### src/rtl/nios_wr_seq_pkg.sv
// Shared definitions for the Nios block-write sequencer: register map,
// CTRL/STATUS bit positions and the sequencer state encoding.
package nios_wr_seq_pkg;

    localparam logic [1:0] REG_DATA   = 2'd0;
    localparam logic [1:0] REG_BASE   = 2'd1;
    localparam logic [1:0] REG_CTRL   = 2'd2;
    localparam logic [1:0] REG_STATUS = 2'd3;

    localparam int CTRL_START     = 0;
    localparam int CTRL_ABORT     = 1;
    localparam int CTRL_IE        = 2;
    localparam int CTRL_COUNT_LSB = 16;

    localparam int STS_BUSY  = 0;
    localparam int STS_EMPTY = 1;
    localparam int STS_FULL  = 2;
    localparam int STS_OVF   = 3;
    localparam int STS_DONE  = 4;

    typedef enum logic {
        S_IDLE = 1'b0,
        S_RUN  = 1'b1
    } seq_state_e;

endpackage

### src/rtl/nios_wr_sequencer_if.sv
// Avalon-MM slave bus bundle between the Nios interconnect and the sequencer.
interface nios_wr_sequencer_if;

    logic [1:0]  address;
    logic        chipselect;
    logic        write_n;
    logic [31:0] writedata;
    logic [31:0] readdata;

    modport slave (
        input  address,
        input  chipselect,
        input  write_n,
        input  writedata,
        output readdata
    );

    modport master (
        output address,
        output chipselect,
        output write_n,
        output writedata,
        input  readdata
    );

endinterface

### src/rtl/nios_wr_seq_fifo.sv
// Small synchronous FIFO with show-ahead head; a push into a full FIFO
// succeeds only when a pop happens on the same edge.
module nios_wr_seq_fifo #(
    parameter int DATA_W     = 32,
    parameter int FIFO_DEPTH = 8
) (
    input  logic              clk,
    input  logic              reset_n,
    input  logic              push,
    input  logic              pop,
    input  logic              flush,
    input  logic [DATA_W-1:0] din,
    output logic [DATA_W-1:0] head,
    output logic              empty,
    output logic              full
);

    localparam int PTR_W = $clog2(FIFO_DEPTH);
    localparam logic [PTR_W:0] PTR_ONE = (PTR_W+1)'(1);

    logic [DATA_W-1:0] mem_q [FIFO_DEPTH];
    logic [PTR_W:0]    wr_ptr_q, wr_ptr_d;
    logic [PTR_W:0]    rd_ptr_q, rd_ptr_d;
    logic              do_push;
    logic              do_pop;

    // Pointers carry one extra wrap bit so full and empty are distinguishable.
    assign empty = (wr_ptr_q == rd_ptr_q);
    assign full  = (wr_ptr_q[PTR_W] != rd_ptr_q[PTR_W]) &&
                   (wr_ptr_q[PTR_W-1:0] == rd_ptr_q[PTR_W-1:0]);
    assign head  = mem_q[rd_ptr_q[PTR_W-1:0]];

    always_comb begin
        do_pop   = pop & ~empty;
        do_push  = push & (~full | do_pop);
        wr_ptr_d = wr_ptr_q;
        rd_ptr_d = rd_ptr_q;
        if (flush) begin
            wr_ptr_d = '0;
            rd_ptr_d = '0;
        end else begin
            if (do_push) wr_ptr_d = wr_ptr_q + PTR_ONE;
            if (do_pop)  rd_ptr_d = rd_ptr_q + PTR_ONE;
        end
    end

    always_ff @(posedge clk or negedge reset_n) begin
        if (!reset_n) begin
            wr_ptr_q <= '0;
            rd_ptr_q <= '0;
        end else begin
            wr_ptr_q <= wr_ptr_d;
            rd_ptr_q <= rd_ptr_d;
        end
    end

    always_ff @(posedge clk) begin
        if (do_push && !flush) mem_q[wr_ptr_q[PTR_W-1:0]] <= din;
    end

endmodule

### src/rtl/nios_wr_sequencer.sv
// Avalon-MM slave that streams FIFO-buffered words into a RAM write port,
// one word per clock from a software-loaded base address.
module nios_wr_sequencer
    import nios_wr_seq_pkg::*;
#(
    parameter int ADDR_W     = 12,
    parameter int DATA_W     = 32,
    parameter int FIFO_DEPTH = 8
) (
    input  logic               clk,
    input  logic               reset_n,
    nios_wr_sequencer_if.slave bus,
    output logic [ADDR_W-1:0]  wraddress,
    output logic [DATA_W-1:0]  wrdata,
    output logic               wren,
    output logic               irq
);

    localparam logic [ADDR_W-1:0] A_ONE = ADDR_W'(1);

    seq_state_e        state_q, state_d;
    logic [ADDR_W-1:0] ptr_q, ptr_d;
    logic [ADDR_W-1:0] remaining_q, remaining_d;
    logic              ie_q, ie_d;
    logic              ovf_q, ovf_d;
    logic              done_q, done_d;
    logic [ADDR_W-1:0] wraddress_q, wraddress_d;
    logic [DATA_W-1:0] wrdata_q, wrdata_d;
    logic              wren_q, wren_d;

    logic              bus_wr, data_wr, base_wr, ctrl_wr, status_wr;
    logic              ctrl_start, ctrl_abort;
    logic [ADDR_W-1:0] ctrl_count;
    logic              pop, done_set, ovf_set;
    logic [DATA_W-1:0] fifo_head;
    logic              fifo_empty, fifo_full;
    logic [31:0]       readdata_c;
    logic              writedata_unused;

    assign bus_wr     = bus.chipselect & ~bus.write_n;
    assign data_wr    = bus_wr && (bus.address == REG_DATA);
    assign base_wr    = bus_wr && (bus.address == REG_BASE);
    assign ctrl_wr    = bus_wr && (bus.address == REG_CTRL);
    assign status_wr  = bus_wr && (bus.address == REG_STATUS);
    assign ctrl_start = ctrl_wr & bus.writedata[CTRL_START];
    assign ctrl_abort = ctrl_wr & bus.writedata[CTRL_ABORT];
    assign ctrl_count = bus.writedata[CTRL_COUNT_LSB +: ADDR_W];
    assign writedata_unused = ^bus.writedata;

    // An abort in the same cycle suppresses the pop so no word leaks out.
    assign pop = (state_q == S_RUN) & ~fifo_empty & ~ctrl_abort;

    nios_wr_seq_fifo #(
        .DATA_W     (DATA_W),
        .FIFO_DEPTH (FIFO_DEPTH)
    ) u_fifo (
        .clk     (clk),
        .reset_n (reset_n),
        .push    (data_wr),
        .pop     (pop),
        .flush   (ctrl_abort),
        .din     (bus.writedata[DATA_W-1:0]),
        .head    (fifo_head),
        .empty   (fifo_empty),
        .full    (fifo_full)
    );

    always_comb begin
        state_d     = state_q;
        ptr_d       = ptr_q;
        remaining_d = remaining_q;
        ie_d        = ie_q;
        wraddress_d = wraddress_q;
        wrdata_d    = wrdata_q;
        wren_d      = 1'b0;
        done_set    = 1'b0;
        ovf_set     = data_wr & fifo_full & ~pop;

        if (pop) begin
            wren_d      = 1'b1;
            wraddress_d = ptr_q;
            wrdata_d    = fifo_head;
            ptr_d       = ptr_q + A_ONE;
            remaining_d = remaining_q - A_ONE;
            if (remaining_q == A_ONE) begin
                state_d  = S_IDLE;
                done_set = 1'b1;
            end
        end

        if (base_wr && (state_q == S_IDLE)) ptr_d = bus.writedata[ADDR_W-1:0];

        if (ctrl_wr) ie_d = bus.writedata[CTRL_IE];

        if (ctrl_abort) begin
            state_d     = S_IDLE;
            remaining_d = '0;
        end else if (ctrl_start && (state_q == S_IDLE)) begin
            if (ctrl_count != '0) begin
                state_d     = S_RUN;
                remaining_d = ctrl_count;
            end else begin
                done_set = 1'b1;
            end
        end

        // Sticky flags: a set on the same edge beats a software clear.
        done_d = (done_q & ~(status_wr & bus.writedata[STS_DONE])) | done_set;
        ovf_d  = (ovf_q  & ~(status_wr & bus.writedata[STS_OVF]))  | ovf_set;
    end

    always_ff @(posedge clk or negedge reset_n) begin
        if (!reset_n) begin
            state_q     <= S_IDLE;
            ptr_q       <= '0;
            remaining_q <= '0;
            ie_q        <= 1'b0;
            ovf_q       <= 1'b0;
            done_q      <= 1'b0;
            wraddress_q <= '0;
            wrdata_q    <= '0;
            wren_q      <= 1'b0;
        end else begin
            state_q     <= state_d;
            ptr_q       <= ptr_d;
            remaining_q <= remaining_d;
            ie_q        <= ie_d;
            ovf_q       <= ovf_d;
            done_q      <= done_d;
            wraddress_q <= wraddress_d;
            wrdata_q    <= wrdata_d;
            wren_q      <= wren_d;
        end
    end

    always_comb begin
        readdata_c = '0;
        case (bus.address)
            REG_BASE: readdata_c[ADDR_W-1:0] = ptr_q;
            REG_CTRL: begin
                readdata_c[CTRL_COUNT_LSB +: ADDR_W] = remaining_q;
                readdata_c[CTRL_IE]                  = ie_q;
            end
            REG_STATUS: begin
                readdata_c[STS_BUSY]  = (state_q == S_RUN);
                readdata_c[STS_EMPTY] = fifo_empty;
                readdata_c[STS_FULL]  = fifo_full;
                readdata_c[STS_OVF]   = ovf_q;
                readdata_c[STS_DONE]  = done_q;
            end
            default: readdata_c = '0;
        endcase
    end

    assign bus.readdata = readdata_c;
    assign wraddress    = wraddress_q;
    assign wrdata       = wrdata_q;
    assign wren         = wren_q;
    assign irq          = done_q & ie_q;

endmodule

### src/flat_wrapper.sv
// flat-port wrapper written by rule: the top's interface ports become plain ports
module nios_wr_sequencer_flat import nios_wr_seq_pkg::*;
#(
    parameter int ADDR_W     = 12,
    parameter int DATA_W     = 32,
    parameter int FIFO_DEPTH = 8
)
  (clk, reset_n, wraddress, wrdata, wren, irq, bus_address, bus_chipselect, bus_write_n, bus_writedata, bus_readdata);
  nios_wr_sequencer_if bus_i ();
  input  logic clk;
  input  logic reset_n;
  output logic [ADDR_W-1:0] wraddress;
  output logic [DATA_W-1:0] wrdata;
  output logic wren;
  output logic irq;
  input wire logic [$bits(bus_i.address)-1:0] bus_address;
  input wire logic [$bits(bus_i.chipselect)-1:0] bus_chipselect;
  input wire logic [$bits(bus_i.write_n)-1:0] bus_write_n;
  input wire logic [$bits(bus_i.writedata)-1:0] bus_writedata;
  output wire logic [$bits(bus_i.readdata)-1:0] bus_readdata;
  assign bus_i.address = bus_address;
  assign bus_i.chipselect = bus_chipselect;
  assign bus_i.write_n = bus_write_n;
  assign bus_i.writedata = bus_writedata;
  assign bus_readdata = bus_i.readdata;
  nios_wr_sequencer #(.ADDR_W(ADDR_W), .DATA_W(DATA_W), .FIFO_DEPTH(FIFO_DEPTH)) u_core (.clk(clk), .reset_n(reset_n), .bus(bus_i), .wraddress(wraddress), .wrdata(wrdata), .wren(wren), .irq(irq));
endmodule
### config.mk
export PLATFORM = ihp-sg13g2
export DESIGN_NAME = nios_wr_sequencer_flat
export DESIGN_NICKNAME = d
export VERILOG_FILES = /design/src/rtl/nios_wr_seq_pkg.sv /design/src/rtl/nios_wr_sequencer_if.sv /design/src/rtl/nios_wr_seq_fifo.sv /design/src/rtl/nios_wr_sequencer.sv /design/src/flat_wrapper.sv
export SDC_FILE = /design/constraint.sdc
export NUM_CORES = 1
export LEC_CHECK = 0
export BUFFER_PORTS_ARGS = -buffer_cell sg13g2_buf_4
export CAP_MARGIN = 20
export CORE_ASPECT_RATIO = 2
export CORE_MARGIN = 24
export CORE_UTILIZATION = 45
export CTS_BUF_LIST = sg13g2_buf_16
export DETAILED_ROUTE_END_ITERATION = 16
export PLACE_DENSITY = 0.78
export SLEW_MARGIN = 20
export SYNTH_ARGS = -nofsm -noshare
export SYNTH_HDL_FRONTEND = slang
export SYNTH_SLANG_ARGS = --single-unit
### constraint.sdc
create_clock -name clk -period 1.4 [get_ports clk]
set_input_delay 0.14 -clock clk [delete_from_list [all_inputs] [get_ports clk]]
set_output_delay 0.14 -clock clk [all_outputs]
set_load 0.05 [all_outputs]
==> impl_metrics.prom, run 1 <==
# TYPE chip_impl_metric gauge
chip_impl_metric{name="synthDistinctLibCells",unit=""} 34
chip_impl_metric{name="synthSimpleGateAreaFrac",unit="%"} 6.527
chip_impl_metric{name="maximum_clock_skew_at_final_layout",unit="ps"} 7.940
chip_impl_metric{name="min_period_over_period",unit="%"} 104.9
chip_impl_metric{name="area_growth_syn_to_layout",unit="%"} 27.50
chip_impl_info{name="critPathCaptureType",value="register"} 1
chip_impl_info{name="start_kind",value="register"} 1
chip_impl_metric{name="number_of_port_buffers",unit=""} 107
chip_impl_metric{name="power-per-cell-area",unit="mW/mm^2"} 1078
chip_impl_info{name="netlist_top_cells_area",value="sg13g2_dfrbpq_1 (58%), sg13g2_mux2_1 (17%), sg13g2_mux4_1 (8.5%)"} 1
chip_impl_info{name="synth_top_cell_by_area",value="sg13g2_dfrbpq_1"} 1
chip_impl_info{name="critPathKind",value="reg -> reg"} 1
chip_impl_metric{name="post_layout_nonfiller_instances",unit=""} 1682
chip_impl_metric{name="metal2_usage",unit="%"} 21.07
chip_impl_metric{name="htree_num_levels",unit=""} 3
chip_impl_metric{name="postRouteWirelength",unit="um"} 56350
chip_impl_info{name="cts_tree",value="built"} 1
chip_impl_info{name="r2r-start",value="u_core.u_fifo.wr_ptr_q[1]"} 1
chip_impl_info{name="hold_class",value="in -> reg"} 1
chip_impl_metric{name="drt.antenna.violating_nets",unit=""} 0
chip_impl_metric{name="clock_sink_count",unit=""} 337
chip_impl_metric{name="worst-endpoint-arrival",unit="ps"} 1620
chip_impl_metric{name="detailed_place.area",unit="sq mm"} 0.03280
chip_impl_info{name="top_usage_layer",value="Metal2"} 1
chip_impl_metric{name="design.die.area",unit="sq mm"} 0.09147
chip_impl_metric{name="globalRoutemetal3Util",unit="%"} 11.63
chip_impl_metric{name="synth-seq-cells",unit=""} 337
chip_impl_metric{name="ys.warnings.count",unit=""} 1
chip_impl_info{name="synth_comb_area_leader",value="multiplexers"} 1
chip_impl_metric{name="via_per_inst",unit=""} 6.038
chip_impl_metric{name="vias",unit=""} 10156
chip_impl_info{name="whs_endpoint",value="u_core.ptr_q[8]"} 1
chip_impl_metric{name="cp_max_fo",unit=""} 6
chip_impl_info{name="rsz0062_at_grt",value="true"} 1
chip_impl_info{name="worstSetupStartpoint",value="u_core.u_fifo.wr_ptr_q[1]"} 1
chip_impl_metric{name="fill_cells",unit=""} 2963
chip_impl_metric{name="io_pins",unit=""} 116
chip_impl_metric{name="cap_viol_max_count",unit=""} 0
chip_impl_metric{name="pins_over_their_fanout_limit",unit=""} 0
chip_impl_metric{name="grt_pass1_wl",unit="um"} 83270
chip_impl_metric{name="vdd.ir_drop.worst",unit="V"} 0.03379
chip_impl_metric{name="hpwlAfterDp",unit="um"} 42190
chip_impl_metric{name="detailed_routing_iteration_count_for_the_pre_antenna_repair_pass",unit=""} 6
chip_impl_metric{name="dieHeight",unit="um"} 404.4
chip_impl_metric{name="final_core_util",unit="%"} 58.20
chip_impl_metric{name="diodes",unit=""} 0
chip_impl_metric{name="globalRouteTotalUtil",unit="%"} 7.976
chip_impl_metric{name="dpl.cell_count",unit=""} 1589
chip_impl_metric{name="insertion_delay",unit="ps"} 280
chip_impl_metric{name="avgRoutedWirePerCell",unit="um"} 33.50
chip_impl_metric{name="mapped_cell_area",unit="sq mm"} 0.02858
chip_impl_metric{name="grt.metal4_usage",unit="%"} 0.1601
chip_impl_metric{name="ff2ff_path_depth",unit=""} 9
chip_impl_metric{name="remaining_overflow_grt",unit=""} 0
chip_impl_metric{name="final_period_minus_worst_setup_slack",unit="ps"} 1468
chip_impl_metric{name="fin_nets",unit=""} 1715
chip_impl_metric{name="static-leakage-power",unit="nW"} 1952
chip_impl_metric{name="remaining_max_slew_budget_at_the_tightest_pin",unit="%"} 88.59
chip_impl_metric{name="initial_antenna_violation_count",unit=""} 0
chip_impl_metric{name="place_ws",unit="ps"} -99.93
chip_impl_metric{name="clk_transition_reported_paths",unit="ps"} 20
chip_impl_metric{name="finalHoldViolations",unit=""} 0
chip_impl_metric{name="setup_viol",unit=""} 58
chip_impl_metric{name="cts.path.max_buffers",unit=""} 3
chip_impl_metric{name="sequential_cell_area_in_the_final_layout",unit="sq mm"} 0.01652
chip_impl_metric{name="fp.dieW",unit="um"} 226.2
chip_impl_info{name="yosys.cell_count.top_type",value="sg13g2_dfrbpq_1"} 1
chip_impl_metric{name="post_route_cells_drive_above_1_share",unit="%"} 18.43
chip_impl_info{name="outcome",value="finished with violations"} 1
chip_impl_metric{name="synth.top_cell.area_share",unit="%"} 57.77
chip_impl_metric{name="power.total",unit="mW"} 39.29
chip_impl_metric{name="tritoncts.num_buffers",unit=""} 52
chip_impl_metric{name="tapCellCount",unit=""} 0
chip_impl_info{name="failed_checks",value="negative setup slack"} 1
chip_impl_metric{name="synthXorXnorAreaFrac",unit="%"} 1.321
chip_impl_metric{name="synth.mux.area_fraction",unit="%"} 25.42
chip_impl_metric{name="synth_compound_gate_area_share",unit="%"} 3.942
chip_impl_metric{name="rows",unit=""} 93
chip_impl_metric{name="aggregate_negative_setup_slack",unit="ps"} -1828
chip_impl_metric{name="worst_pin_slew",unit="ps"} 286.0
chip_impl_metric{name="synthesis.instances",unit=""} 1157
chip_impl_metric{name="hold-worst-slack",unit="ps"} 38.73
chip_impl_info{name="hp-start",value="bus_writedata[8]"} 1
chip_impl_metric{name="avg_synthesized_cell_area",unit="sq um"} 24.70
chip_impl_metric{name="whs_path_depth",unit=""} 3
chip_impl_info{name="cts_root_buffer",value="sg13g2_buf_16"} 1
chip_impl_metric{name="initial_core_util",unit="%"} 45.65
chip_impl_metric{name="setup.reg_to_reg.worst_slack",unit="ps"} -70
chip_impl_metric{name="fmax",unit="MHz"} 681.2
chip_impl_info{name="synth_top_cells_by_count",value="sg13g2_dfrbpq_1 (337), sg13g2_mux2_1 (266), sg13g2_buf_1 (77)"} 1
chip_impl_metric{name="timing.final.max_slew_violations",unit=""} 0
chip_impl_metric{name="drt_iter0_markers",unit=""} 637
chip_impl_metric{name="place_congestion",unit=""} 0.5282
chip_impl_metric{name="core_area",unit="sq mm"} 0.06260
chip_impl_metric{name="seq_area_frac_synth",unit="%"} 57.77
chip_impl_metric{name="first_global_vias",unit=""} 10707
chip_impl_metric{name="post_route_drc_violation_count",unit=""} 0
chip_impl_metric{name="total_area_of_multi_input_combinational_cells",unit="sq mm"} 0.01071
chip_impl_metric{name="fin_area",unit="sq mm"} 0.03644
chip_impl_metric{name="setup_ws",unit="ps"} -68.10
chip_impl_info{name="synth_top_flop_cell",value="sg13g2_dfrbpq_1"} 1
chip_impl_metric{name="cp_required",unit="ps"} 1550
chip_impl_info{name="worstReg2RegEnd",value="u_core.u_fifo.mem_q[3][14]"} 1
chip_impl_metric{name="grt_start_max_net_pins",unit=""} 9
## routing by layer
metal   up-vias  wire, um  part of all wire, %
Metal4        0      1497                  2.7
Metal5        -         0                    0
Metal3      184     23070                   41
Metal2     4743     31780                   56
Metal1     5229         -                    -
## worst max path at each step
stage,to,depth (start not counted)
after global routing,bus_readdata[1],7
final,u_core.u_fifo.mem_q[3][14],9
after floorplan,u_core.u_fifo.mem_q[2][1],8
after CTS,bus_readdata[1],7
after global placement,u_core.wrdata[24],7
after detailed placement,u_core.wrdata[24],7
## worst max-delay path, cell delays in order (launching register included)
cell and delay, ps:
sg13g2_dfrbpq_1 190, sg13g2_xor2_1 160, sg13g2_nor4_2 90, sg13g2_buf_1 90, sg13g2_a21oi_2 120, sg13g2_nand3_1 160
sg13g2_nor2_2 160, sg13g2_buf_8 120, sg13g2_buf_1 100, sg13g2_mux2_1 160
## registers in the layout, indices dropped and copies added (netlist names)
name / count
u_core.u_fifo.wr_ptr_q: 4
u_core.state_q: 1
u_core.wrdata: 32
u_core.ptr_q: 12
u_core.u_fifo.rd_ptr_q: 4
u_core.wren: 1
u_core.done_q: 1
u_core.remaining_q: 12
u_core.wraddress: 12
u_core.ie_q: 1
u_core.u_fifo.mem_q: 256
u_core.ovf_q: 1
## area by class of cell
class                      instances  area share (%)
clock buffer                      58           7.220
clock inverter                     1         0.01494
inverter                          12          0.1942
multi-input combinational        683           29.40
sequential                       337           45.34
tie                              264           5.258
timing repair buffer             327           12.57
## where the power goes
part / total, mW / internal [mW] / switching [mW]
clock network: 8.94 / 6.02 / 2.92
registers: 19.8 / 18.3 / 1.44
logic: 10.6 / 6.06 / 4.55
total: 39.3 / 30.4 / 8.90
## cells in the final DEF (no fill, tap or decap), types with 50 or more instances in the layout
master and n:
sg13g2_o21ai_1 69, sg13g2_buf_1 108, sg13g2_buf_4 123, sg13g2_dfrbpq_1 331
sg13g2_mux4_1 64, sg13g2_mux2_1 266, sg13g2_buf_8 50, sg13g2_buf_16 69
sg13g2_nand2_1 63, sg13g2_tiehi 256
## kinds of logic after synthesis
| group | Yosys count |
|---|---|
| flip-flops | 337 |
| multiplexers | 330 |
| AND/OR/NAND/NOR | 206 |
| buffers and inverters | 135 |
| AO/OA/AOI/OAI | 121 |
| XOR/XNOR | 26 |
| other | 2 |
## repair_timing
item | in CTS | in global routing
hold endpoints to repair | 1 | 1
hold buffers | 1 | 1
setup endpoints to repair | 88 | 191
pin swaps | 10 | 16
resized for setup | 26 | 68
setup buffers | 8 | 26
Note: power is estimated with default switching activity, not from simulation.
==> run 2: changes to the inputs <==
--- a/config.mk
+++ b/config.mk
@@ -8,7 +8,7 @@
 export BUFFER_PORTS_ARGS = -buffer_cell sg13g2_buf_4
 export CAP_MARGIN = 20
 export CORE_ASPECT_RATIO = 2
-export CORE_MARGIN = 24
+export CORE_MARGIN = 20
 export CORE_UTILIZATION = 45
 export CTS_BUF_LIST = sg13g2_buf_16
 export DETAILED_ROUTE_END_ITERATION = 16
==> run 2 against run 1 <==
The run still ends with negative setup slack unresolved. Clock power about the same. Power down 0.11%. Largest cell class unchanged. Combinational power about the same. Critical path depth up 1. Largest power group unchanged. Register-to-register slack about the same. Sequential share of layout area down 0.87 points. Critical path type unchanged. Cell area up 1.9%.
==> impl_metrics.prom, run 2 (synthesis gave the netlist of run 1 again) <==
# TYPE chip_impl_metric gauge
chip_impl_metric{name="worst-endpoint-arrival",unit="ps"} 1620
chip_impl_metric{name="avgRoutedWirePerCell",unit="um"} 34.25
chip_impl_metric{name="number_of_flip_flops_in_the_largest_register",unit=""} 256
chip_impl_metric{name="power.sequential.fraction",unit="%"} 50.5
chip_impl_metric{name="timing.final.max_slew_violations",unit=""} 0
chip_impl_metric{name="vdd.ir_drop.worst",unit="V"} 0.01331
chip_impl_metric{name="core_area",unit="sq mm"} 0.06243
chip_impl_metric{name="cp_max_fo",unit=""} 7
chip_impl_info{name="critPathCaptureType",value="register"} 1
chip_impl_metric{name="grt_start_max_net_pins",unit=""} 9
chip_impl_metric{name="clk_transition_reported_paths",unit="ps"} 30
chip_impl_metric{name="htree_num_levels",unit=""} 3
chip_impl_metric{name="metal4_length",unit="um"} 2718
chip_impl_metric{name="fin_area",unit="sq mm"} 0.03714
chip_impl_metric{name="setup_viol",unit=""} 137
chip_impl_metric{name="switching_share",unit="%"} 22.99
chip_impl_metric{name="initial_antenna_violation_count",unit=""} 0
chip_impl_metric{name="min_period_over_period",unit="%"} 105.2
chip_impl_metric{name="setup.reg_to_reg.worst_slack",unit="ps"} -70
chip_impl_metric{name="remaining_overflow_grt",unit=""} 0
chip_impl_metric{name="initial_core_util",unit="%"} 45.77
chip_impl_info{name="failed_checks",value="negative setup slack"} 1
chip_impl_metric{name="power-per-cell-area",unit="mW/mm^2"} 1057
chip_impl_metric{name="grt_pass1_wl",unit="um"} 83760
chip_impl_metric{name="globalRouteTotalUtil",unit="%"} 8.414
chip_impl_metric{name="cap_viol_max_count",unit=""} 0
chip_impl_info{name="path_delay_family",value="buffers and inverters"} 1
chip_impl_metric{name="cp_required",unit="ps"} 1550
chip_impl_metric{name="dpl.cell_count",unit=""} 1594
chip_impl_metric{name="wl_metal3",unit="um"} 22290
chip_impl_info{name="top_layer_used",value="Metal4"} 1
chip_impl_metric{name="post_route_drc_violation_count",unit=""} 0
chip_impl_info{name="mostFrequentLayoutCell",value="sg13g2_dfrbpq_1"} 1
chip_impl_metric{name="detailed_routing_iteration_count_for_the_pre_antenna_repair_pass",unit=""} 5
chip_impl_info{name="start_kind",value="register"} 1
chip_impl_metric{name="rows",unit=""} 93
chip_impl_metric{name="worst_pin_slew",unit="ps"} 384.7
chip_impl_metric{name="tapCellCount",unit=""} 0
chip_impl_metric{name="vias",unit=""} 10658
chip_impl_metric{name="setup_ws",unit="ps"} -72.87
chip_impl_metric{name="aggregate_negative_setup_slack",unit="ps"} -4148
chip_impl_info{name="worstReg2RegEnd",value="u_core.u_fifo.mem_q[3][16]"} 1
chip_impl_metric{name="clock_sink_count",unit=""} 337
chip_impl_metric{name="design.die.area",unit="sq mm"} 0.08649
chip_impl_metric{name="switchingPower",unit="mW"} 9.021
chip_impl_metric{name="area_growth_syn_to_layout",unit="%"} 29.97
chip_impl_info{name="r2r-start",value="u_core.u_fifo.rd_ptr_q[1]"} 1
chip_impl_metric{name="ff2ff_path_depth",unit=""} 10
chip_impl_metric{name="cts.path.max_buffers",unit=""} 3
chip_impl_metric{name="final_period_minus_worst_setup_slack",unit="ps"} 1473
chip_impl_metric{name="hpwlAfterDp",unit="um"} 40900
chip_impl_metric{name="wl_metal2",unit="um"} 33450
chip_impl_metric{name="post_route_cells_drive_above_1_share",unit="%"} 18.10
chip_impl_info{name="endpoint",value="u_core.u_fifo.mem_q[3][16]"} 1
chip_impl_metric{name="via_per_inst",unit=""} 6.244
chip_impl_metric{name="static-leakage-power",unit="nW"} 1929
chip_impl_metric{name="critPathBufInv",unit=""} 4
chip_impl_metric{name="pins_over_their_fanout_limit",unit=""} 0
chip_impl_metric{name="maximum_clock_skew_at_final_layout",unit="ps"} 6.700
chip_impl_metric{name="pwr-share-clk",unit="%"} 22.8
chip_impl_info{name="critPathKind",value="reg -> reg"} 1
chip_impl_info{name="outcome",value="finished with violations"} 1
chip_impl_info{name="rsz0062_at_grt",value="true"} 1
chip_impl_metric{name="dieHeight",unit="um"} 396.4
chip_impl_metric{name="first_global_vias",unit=""} 10939
chip_impl_metric{name="fin_nets",unit=""} 1740
chip_impl_metric{name="hold-worst-slack",unit="ps"} 50.95
chip_impl_info{name="worstSetupStartpoint",value="u_core.u_fifo.rd_ptr_q[1]"} 1
chip_impl_metric{name="p_int",unit="mW"} 30.22
chip_impl_info{name="final_cell_mix",value="sg13g2_dfrbpq_1 (333), sg13g2_mux2_1 (266), sg13g2_tiehi (256), sg13g2_buf_1 (126), sg13g2_buf_4 (123)"} 1
chip_impl_metric{name="insertion_delay",unit="ps"} 280
chip_impl_metric{name="io_pins",unit=""} 116
chip_impl_metric{name="place_congestion",unit=""} 0.5173
chip_impl_metric{name="diodes",unit=""} 0
chip_impl_info{name="path_cells",value="xor2_1 -> buf_1 -> nor4_2 -> buf_2 -> a21oi_2 -> nand3_1 -> nor2_2 -> buf_8 -> buf_16 -> mux2_1"} 1
chip_impl_metric{name="tritoncts.num_buffers",unit=""} 52
chip_impl_metric{name="post_layout_nonfiller_instances",unit=""} 1707
chip_impl_metric{name="fp.dieW",unit="um"} 218.2
chip_impl_metric{name="comb_power_share",unit="%"} 26.7
chip_impl_info{name="cell_at_the_slowest_stage_of_the_critical_path",value="sg13g2_dfrbpq_2"} 1
chip_impl_info{name="hold_class",value="in -> reg"} 1
chip_impl_metric{name="postRouteWirelength",unit="um"} 58460
chip_impl_info{name="cts_tree",value="built"} 1
chip_impl_metric{name="drt_iter0_markers",unit=""} 594
chip_impl_info{name="cts_root_buffer",value="sg13g2_buf_16"} 1
chip_impl_metric{name="drt.antenna.violating_nets",unit=""} 0
chip_impl_metric{name="finalHoldViolations",unit=""} 0
chip_impl_metric{name="fmax",unit="MHz"} 678.9
chip_impl_metric{name="worst_path_largest_cell_delay",unit="ps"} 190
chip_impl_metric{name="remaining_max_slew_budget_at_the_tightest_pin",unit="%"} 84.66
chip_impl_metric{name="detailed_place.area",unit="sq mm"} 0.03275
chip_impl_metric{name="timing.critical_path.depth",unit=""} 10
chip_impl_metric{name="number_of_port_buffers",unit=""} 107
## run 2: metal layers
metal   vias up  global-route usage (%)
Metal1     5300                       -
Metal2     5021                   22.69
Metal3      337                   11.79
Metal4        0                  0.3853
Metal5        -                       0
## run 2: worst min-delay path by stage
stage                          start         endpoint  slack, ps  depth (start not counted)
floorplan                    reset_n    u_core.done_q        240                          0
global placement        u_core.ovf_q     u_core.ovf_q        270                          2
global route        bus_writedata[7]  u_core.ptr_q[7]         10                          3
CTS                 bus_writedata[9]  u_core.ptr_q[9]          1                          3
finish              bus_writedata[7]  u_core.ptr_q[7]         50                          3
detailed placement      u_core.ovf_q     u_core.ovf_q        280                          2
## run 2: through the flow
step	setup slack [ps]	util, %	total power [mW]
finish	-72.87	59.49	39.25
global route	-150.5	59.49	40.56
CTS	-52.84	57.93	38.80
detailed placement	-368.8	52.45	29.67
global placement	-319.4	52.45	29.37
floorplan	7.168	-	26.81
## run 2: layout make-up
cell class / instances / area [sq um]
inverters: 12 / 70.76
repair buffers: 352 / 5333
flip-flops and latches: 337 / 16520
fillers: 2862 / 25290
multi-input cells: 683 / 10670
tie cells: 264 / 1916
clock inverters: 1 / 5.443
clock buffers: 58 / 2631
## run 2: repair_timing
item / CTS / global route
hold endpoints to repair: 1 / 1
resized for setup: 66 / 74
cloned: 0 / 0
endpoints found under the setup margin: 257 / 283
pin swaps: 14 / 19
hold buffers: 1 / 1
setup buffers: 24 / 34
## run 2: power by group through the flow
stage / logic, mW / registers [mW] / clock network, mW
final: 10.5 / 19.8 / 8.95
after CTS: 10.1 / 19.8 / 8.94
after global routing: 11.2 / 20.1 / 9.30
after detailed placement: 9.83 / 19.8 / 0
after global placement: 9.66 / 19.7 / 0
after floorplan: 7.00 / 19.8 / 0
## run 2: worst register-to-register path, stage delays in order (launching register included)
cell	delay, ps
sg13g2_dfrbpq_2	190
sg13g2_xor2_1	110
sg13g2_buf_1	90
sg13g2_nor4_2	40
sg13g2_buf_2	110
sg13g2_a21oi_2	100
sg13g2_nand3_1	160
sg13g2_nor2_2	130
sg13g2_buf_8	150
sg13g2_buf_16	110
sg13g2_mux2_1	170
==> run 3: changes to the inputs <==
--- a/config.mk
+++ b/config.mk
@@ -5,6 +5,7 @@
 export SDC_FILE = /design/constraint.sdc
 export NUM_CORES = 1
 export LEC_CHECK = 0
+export ABC_AREA = 1
 export BUFFER_PORTS_ARGS = -buffer_cell sg13g2_buf_4
 export CAP_MARGIN = 20
 export CORE_ASPECT_RATIO = 2
@@ -13,6 +14,7 @@
 export CTS_BUF_LIST = sg13g2_buf_16
 export DETAILED_ROUTE_END_ITERATION = 16
 export PLACE_DENSITY = 0.78
+export SKIP_LAST_GASP = 1
 export SLEW_MARGIN = 20
 export SYNTH_ARGS = -nofsm -noshare
 export SYNTH_HDL_FRONTEND = slang
==> run 3 against run 2 <==
The flow still finishes with violations (negative setup slack). Cell area grew 7.6%. Power shrank 6.3%. Global-route usage grew 1.6 points. Combinational power shrank 7%. Non-clock buffer count grew 86. Maximum frequency shrank 15%. Synthesized cell count grew 39%. Hold slack gained 4.4 ps. Critical path depth grew 4. Die area shrank 2.0%. Clock skew grew 8.3 ps. Flip-flop and latch count is the same.
==> impl_metrics.prom, run 3 <==
# TYPE chip_impl_metric gauge
chip_impl_metric{name="post_route_drc_violation_count",unit=""} 0
chip_impl_info{name="synth_top_flop_cell",value="sg13g2_dfrbpq_1"} 1
chip_impl_metric{name="pins_over_their_fanout_limit",unit=""} 0
chip_impl_info{name="cts_tree",value="built"} 1
chip_impl_metric{name="fin_nets",unit=""} 2277
chip_impl_metric{name="clock_sink_count",unit=""} 337
chip_impl_metric{name="remaining_overflow_grt",unit=""} 0
chip_impl_metric{name="ys.warnings.count",unit=""} 1
chip_impl_info{name="whs_endpoint",value="u_core.remaining_q[7]"} 1
chip_impl_metric{name="place_congestion",unit=""} 0.5236
chip_impl_info{name="r2r-start",value="u_core.u_fifo.wr_ptr_q[0]"} 1
chip_impl_metric{name="tritoncts.num_buffers",unit=""} 52
chip_impl_metric{name="avgRoutedWirePerCell",unit="um"} 33.96
chip_impl_metric{name="synthesis.instances",unit=""} 1604
chip_impl_metric{name="power.total",unit="mW"} 36.78
chip_impl_info{name="synth_top_cells_by_count",value="sg13g2_dfrbpq_1 (337), sg13g2_o21ai_1 (313), sg13g2_nand2_1 (311)"} 1
chip_impl_metric{name="synth.top_cell.area_share",unit="%"} 59.13
chip_impl_metric{name="number_of_flip_flops_in_the_largest_register",unit=""} 256
chip_impl_metric{name="final_period_minus_worst_setup_slack",unit="ps"} 1737
chip_impl_metric{name="avg_synthesized_cell_area",unit="sq um"} 17.41
chip_impl_metric{name="via_per_inst",unit=""} 6.755
chip_impl_info{name="final_cell_mix",value="sg13g2_dfrbpq_1 (333), sg13g2_o21ai_1 (313), sg13g2_tiehi (256), sg13g2_nand2_1 (230), sg13g2_buf_4 (126)"} 1
chip_impl_info{name="worstReg2RegEnd",value="u_core.u_fifo.mem_q[3][18]"} 1
chip_impl_metric{name="hpwlAfterDp",unit="um"} 48810
chip_impl_metric{name="power-per-cell-area",unit="mW/mm^2"} 920.4
chip_impl_metric{name="cts.path.max_buffers",unit=""} 3
chip_impl_info{name="failed_checks",value="negative setup slack"} 1
chip_impl_info{name="rsz0062_at_grt",value="true"} 1
chip_impl_metric{name="post_route_cells_drive_above_1_share",unit="%"} 22.82
chip_impl_metric{name="tapCellCount",unit=""} 0
chip_impl_info{name="cts_root_buffer",value="sg13g2_buf_16"} 1
chip_impl_metric{name="hold-worst-slack",unit="ps"} 55.34
chip_impl_metric{name="pwr-share-clk",unit="%"} 24.6
chip_impl_metric{name="timing.final.max_slew_violations",unit=""} 0
chip_impl_metric{name="clk_transition_reported_paths",unit="ps"} 30
chip_impl_metric{name="dieHeight",unit="um"} 392.3
chip_impl_metric{name="synthDistinctLibCells",unit=""} 31
chip_impl_info{name="hold_class",value="in -> reg"} 1
chip_impl_metric{name="detailed_place.area",unit="sq mm"} 0.03376
chip_impl_metric{name="globalRouteTotalUtil",unit="%"} 10.01
chip_impl_metric{name="min_period_over_period",unit="%"} 124.1
chip_impl_metric{name="comb_power_share",unit="%"} 26.6
chip_impl_metric{name="fmax",unit="MHz"} 575.5
chip_impl_metric{name="cap_viol_max_count",unit=""} 0
chip_impl_info{name="start_kind",value="register"} 1
chip_impl_metric{name="htree_num_levels",unit=""} 3
chip_impl_metric{name="ff2ff_path_depth",unit=""} 14
chip_impl_metric{name="finalHoldViolations",unit=""} 0
chip_impl_metric{name="insertion_delay",unit="ps"} 280
chip_impl_metric{name="dpl.cell_count",unit=""} 2126
chip_impl_metric{name="initial_antenna_violation_count",unit=""} 0
chip_impl_metric{name="setup_viol",unit=""} 302
chip_impl_info{name="critPathCaptureType",value="register"} 1
chip_impl_metric{name="fin_area",unit="sq mm"} 0.03996
chip_impl_metric{name="vdd.ir_drop.worst",unit="V"} 0.01652
chip_impl_metric{name="remaining_max_slew_budget_at_the_tightest_pin",unit="%"} 82.69
chip_impl_metric{name="switching_share",unit="%"} 26.84
chip_impl_metric{name="worst-endpoint-arrival",unit="ps"} 1870
chip_impl_metric{name="mapped_cell_area",unit="sq mm"} 0.02792
chip_impl_info{name="critPathKind",value="reg -> reg"} 1
chip_impl_metric{name="fp.dieW",unit="um"} 216.1
chip_impl_metric{name="area_growth_syn_to_layout",unit="%"} 43.09
chip_impl_metric{name="p_int",unit="mW"} 26.90
chip_impl_metric{name="synth-seq-cells",unit=""} 337
chip_impl_metric{name="cp_max_fo",unit=""} 8
chip_impl_metric{name="setup.reg_to_reg.worst_slack",unit="ps"} -340
chip_impl_info{name="netlist_top_cells_area",value="sg13g2_dfrbpq_1 (59%), sg13g2_o21ai_1 (10%), sg13g2_nand2_1 (8.1%)"} 1
chip_impl_metric{name="power.sequential.fraction",unit="%"} 48.8
chip_impl_metric{name="wl_metal3",unit="um"} 25450
chip_impl_metric{name="switchingPower",unit="mW"} 9.873
chip_impl_metric{name="initial_core_util",unit="%"} 45.71
chip_impl_metric{name="drt_iter0_markers",unit=""} 1571
chip_impl_metric{name="worst_pin_slew",unit="ps"} 433.9
chip_impl_metric{name="grt_pass1_wl",unit="um"} 98310
chip_impl_metric{name="grt_start_max_net_pins",unit=""} 9
chip_impl_metric{name="fill_cells",unit=""} 2567
chip_impl_info{name="mostFrequentLayoutCell",value="sg13g2_dfrbpq_1"} 1
chip_impl_metric{name="seq_area_frac_synth",unit="%"} 59.13
chip_impl_metric{name="whs_path_depth",unit=""} 3
chip_impl_info{name="yosys.cell_count.top_type",value="sg13g2_dfrbpq_1"} 1
chip_impl_metric{name="static-leakage-power",unit="nW"} 1730
chip_impl_metric{name="core_area",unit="sq mm"} 0.06109
chip_impl_metric{name="maximum_clock_skew_at_final_layout",unit="ps"} 15.01
chip_impl_metric{name="first_global_vias",unit=""} 13410
chip_impl_metric{name="cp_required",unit="ps"} 1530
chip_impl_metric{name="setup_ws",unit="ps"} -337.5
chip_impl_info{name="worstSetupStartpoint",value="u_core.u_fifo.wr_ptr_q[0]"} 1
chip_impl_metric{name="metal4_length",unit="um"} 10510
chip_impl_metric{name="aggregate_negative_setup_slack",unit="ps"} -67820
chip_impl_info{name="synth_top_cell_by_area",value="sg13g2_dfrbpq_1"} 1
chip_impl_metric{name="detailed_routing_iteration_count_for_the_pre_antenna_repair_pass",unit=""} 5
chip_impl_metric{name="vias",unit=""} 15158
chip_impl_metric{name="number_of_port_buffers",unit=""} 107
chip_impl_metric{name="design.die.area",unit="sq mm"} 0.08479
chip_impl_metric{name="diodes",unit=""} 0
chip_impl_info{name="hp-start",value="bus_writedata[23]"} 1
chip_impl_metric{name="io_pins",unit=""} 116
chip_impl_metric{name="rows",unit=""} 92
chip_impl_metric{name="wl_metal2",unit="um"} 40130
chip_impl_metric{name="drt.antenna.violating_nets",unit=""} 0
chip_impl_metric{name="post_layout_nonfiller_instances",unit=""} 2244
chip_impl_metric{name="postRouteWirelength",unit="um"} 76220
chip_impl_info{name="outcome",value="finished with violations"} 1
run 3: cell count changes after synthesis, sizes merged, moves of 21 or more:
cell / delta
nor2: +34
a221oi: +49
nor2b: -21
o21ai: +244
a22oi: +23
mux4: -64
nand2: +247
mux2: -217
and2: -24
nand2b: +39
inv: +89
nand3: +24
run 3: per-stage QoR:
stage | utilization [%] | setup WS [ps]
finish | 65.40 | -337.5
global route | 65.40 | -506.5
CTS | 60.72 | -165.5
detailed placement | 55.25 | -212.6
global placement | 55.25 | -154.7
floorplan | - | -0.9246
run 3: critical path, cell delays in order, from the launching register on:
cell and delay [ps]:
sg13g2_dfrbpq_1 210, sg13g2_xor2_1 150, sg13g2_nor2_2 60, sg13g2_nand3_1 70, sg13g2_nand2_2 70, sg13g2_nor2_2 80
sg13g2_nor2b_2 50, sg13g2_nor2b_2 130, sg13g2_nand2_2 110, sg13g2_nor2_2 130, sg13g2_nand2_2 120, sg13g2_buf_2 110
sg13g2_buf_8 100, sg13g2_buf_16 80, sg13g2_o21ai_1 110
run 3: final cells by class:
cell class / instances / area [sq um] / area share [%]
Clock inverter: 1 / 5.443 / 0.01362
Multi-Input combinational cell: 1045 / 10300 / 25.78
Tie cell: 264 / 1916 / 4.795
Timing Repair Buffer: 438 / 8023 / 20.08
Clock buffer: 58 / 2631 / 6.584
Sequential cell: 337 / 16520 / 41.34
Inverter: 101 / 562.5 / 1.408
run 3: per-layer routing:
layer	vias up	global-route usage (%)	part of all wire, %
Metal5	-	0.03656	0.16
Metal4	19	0.8402	14
Metal3	1203	12.16	33
Metal2	7164	29.14	53
Metal1	6772	-	-
run 3: how the worst max path moves through the flow:
stage | end | slack (ps) | cells past startpoint
after CTS | u_core.u_fifo.mem_q[1][9] | -170 | 13
after global routing | u_core.u_fifo.mem_q[2][16] | -510 | 12
final | u_core.u_fifo.mem_q[3][18] | -340 | 14
after global placement | u_core.u_fifo.mem_q[4][9] | -150 | 9
after floorplan | u_core.u_fifo.mem_q[2][11] | -0.9 | 13
after detailed placement | u_core.u_fifo.mem_q[4][25] | -210 | 10
run 3: cells by family (layout without fill, tap and decap cells):
family / Yosys count / in the layout / share of synthesized area (%)
mux: 49 / 49 / 3.184
buf+inv: 220 / 598 / 5.621
xor+xnor: 15 / 15 / 0.7798
other cells: 2 / 264 / 0.05198
compound gates: 472 / 472 / 16.77
flops: 337 / 337 / 59.13
simple gates: 509 / 509 / 14.47
run 3: power by group through the flow:
stage               logic [mW]  clock network (mW)  registers [mW]
finish                    9.78                9.05            18.0
global route              10.5                9.34            18.1
CTS                       8.92                8.96            17.8
detailed placement        8.68                   0            17.9
global placement          8.46                   0            17.8
floorplan                 4.49                   0            18.4
run 3: what timing repair did:
action / CTS / global route
resized for setup: 79 / 292
pin swaps: 4 / 32
setup buffers: 23 / 50
endpoints found under the setup margin: 289 / 318
hold buffers: 3 / 0
endpoints found under the hold margin: 3 / 0
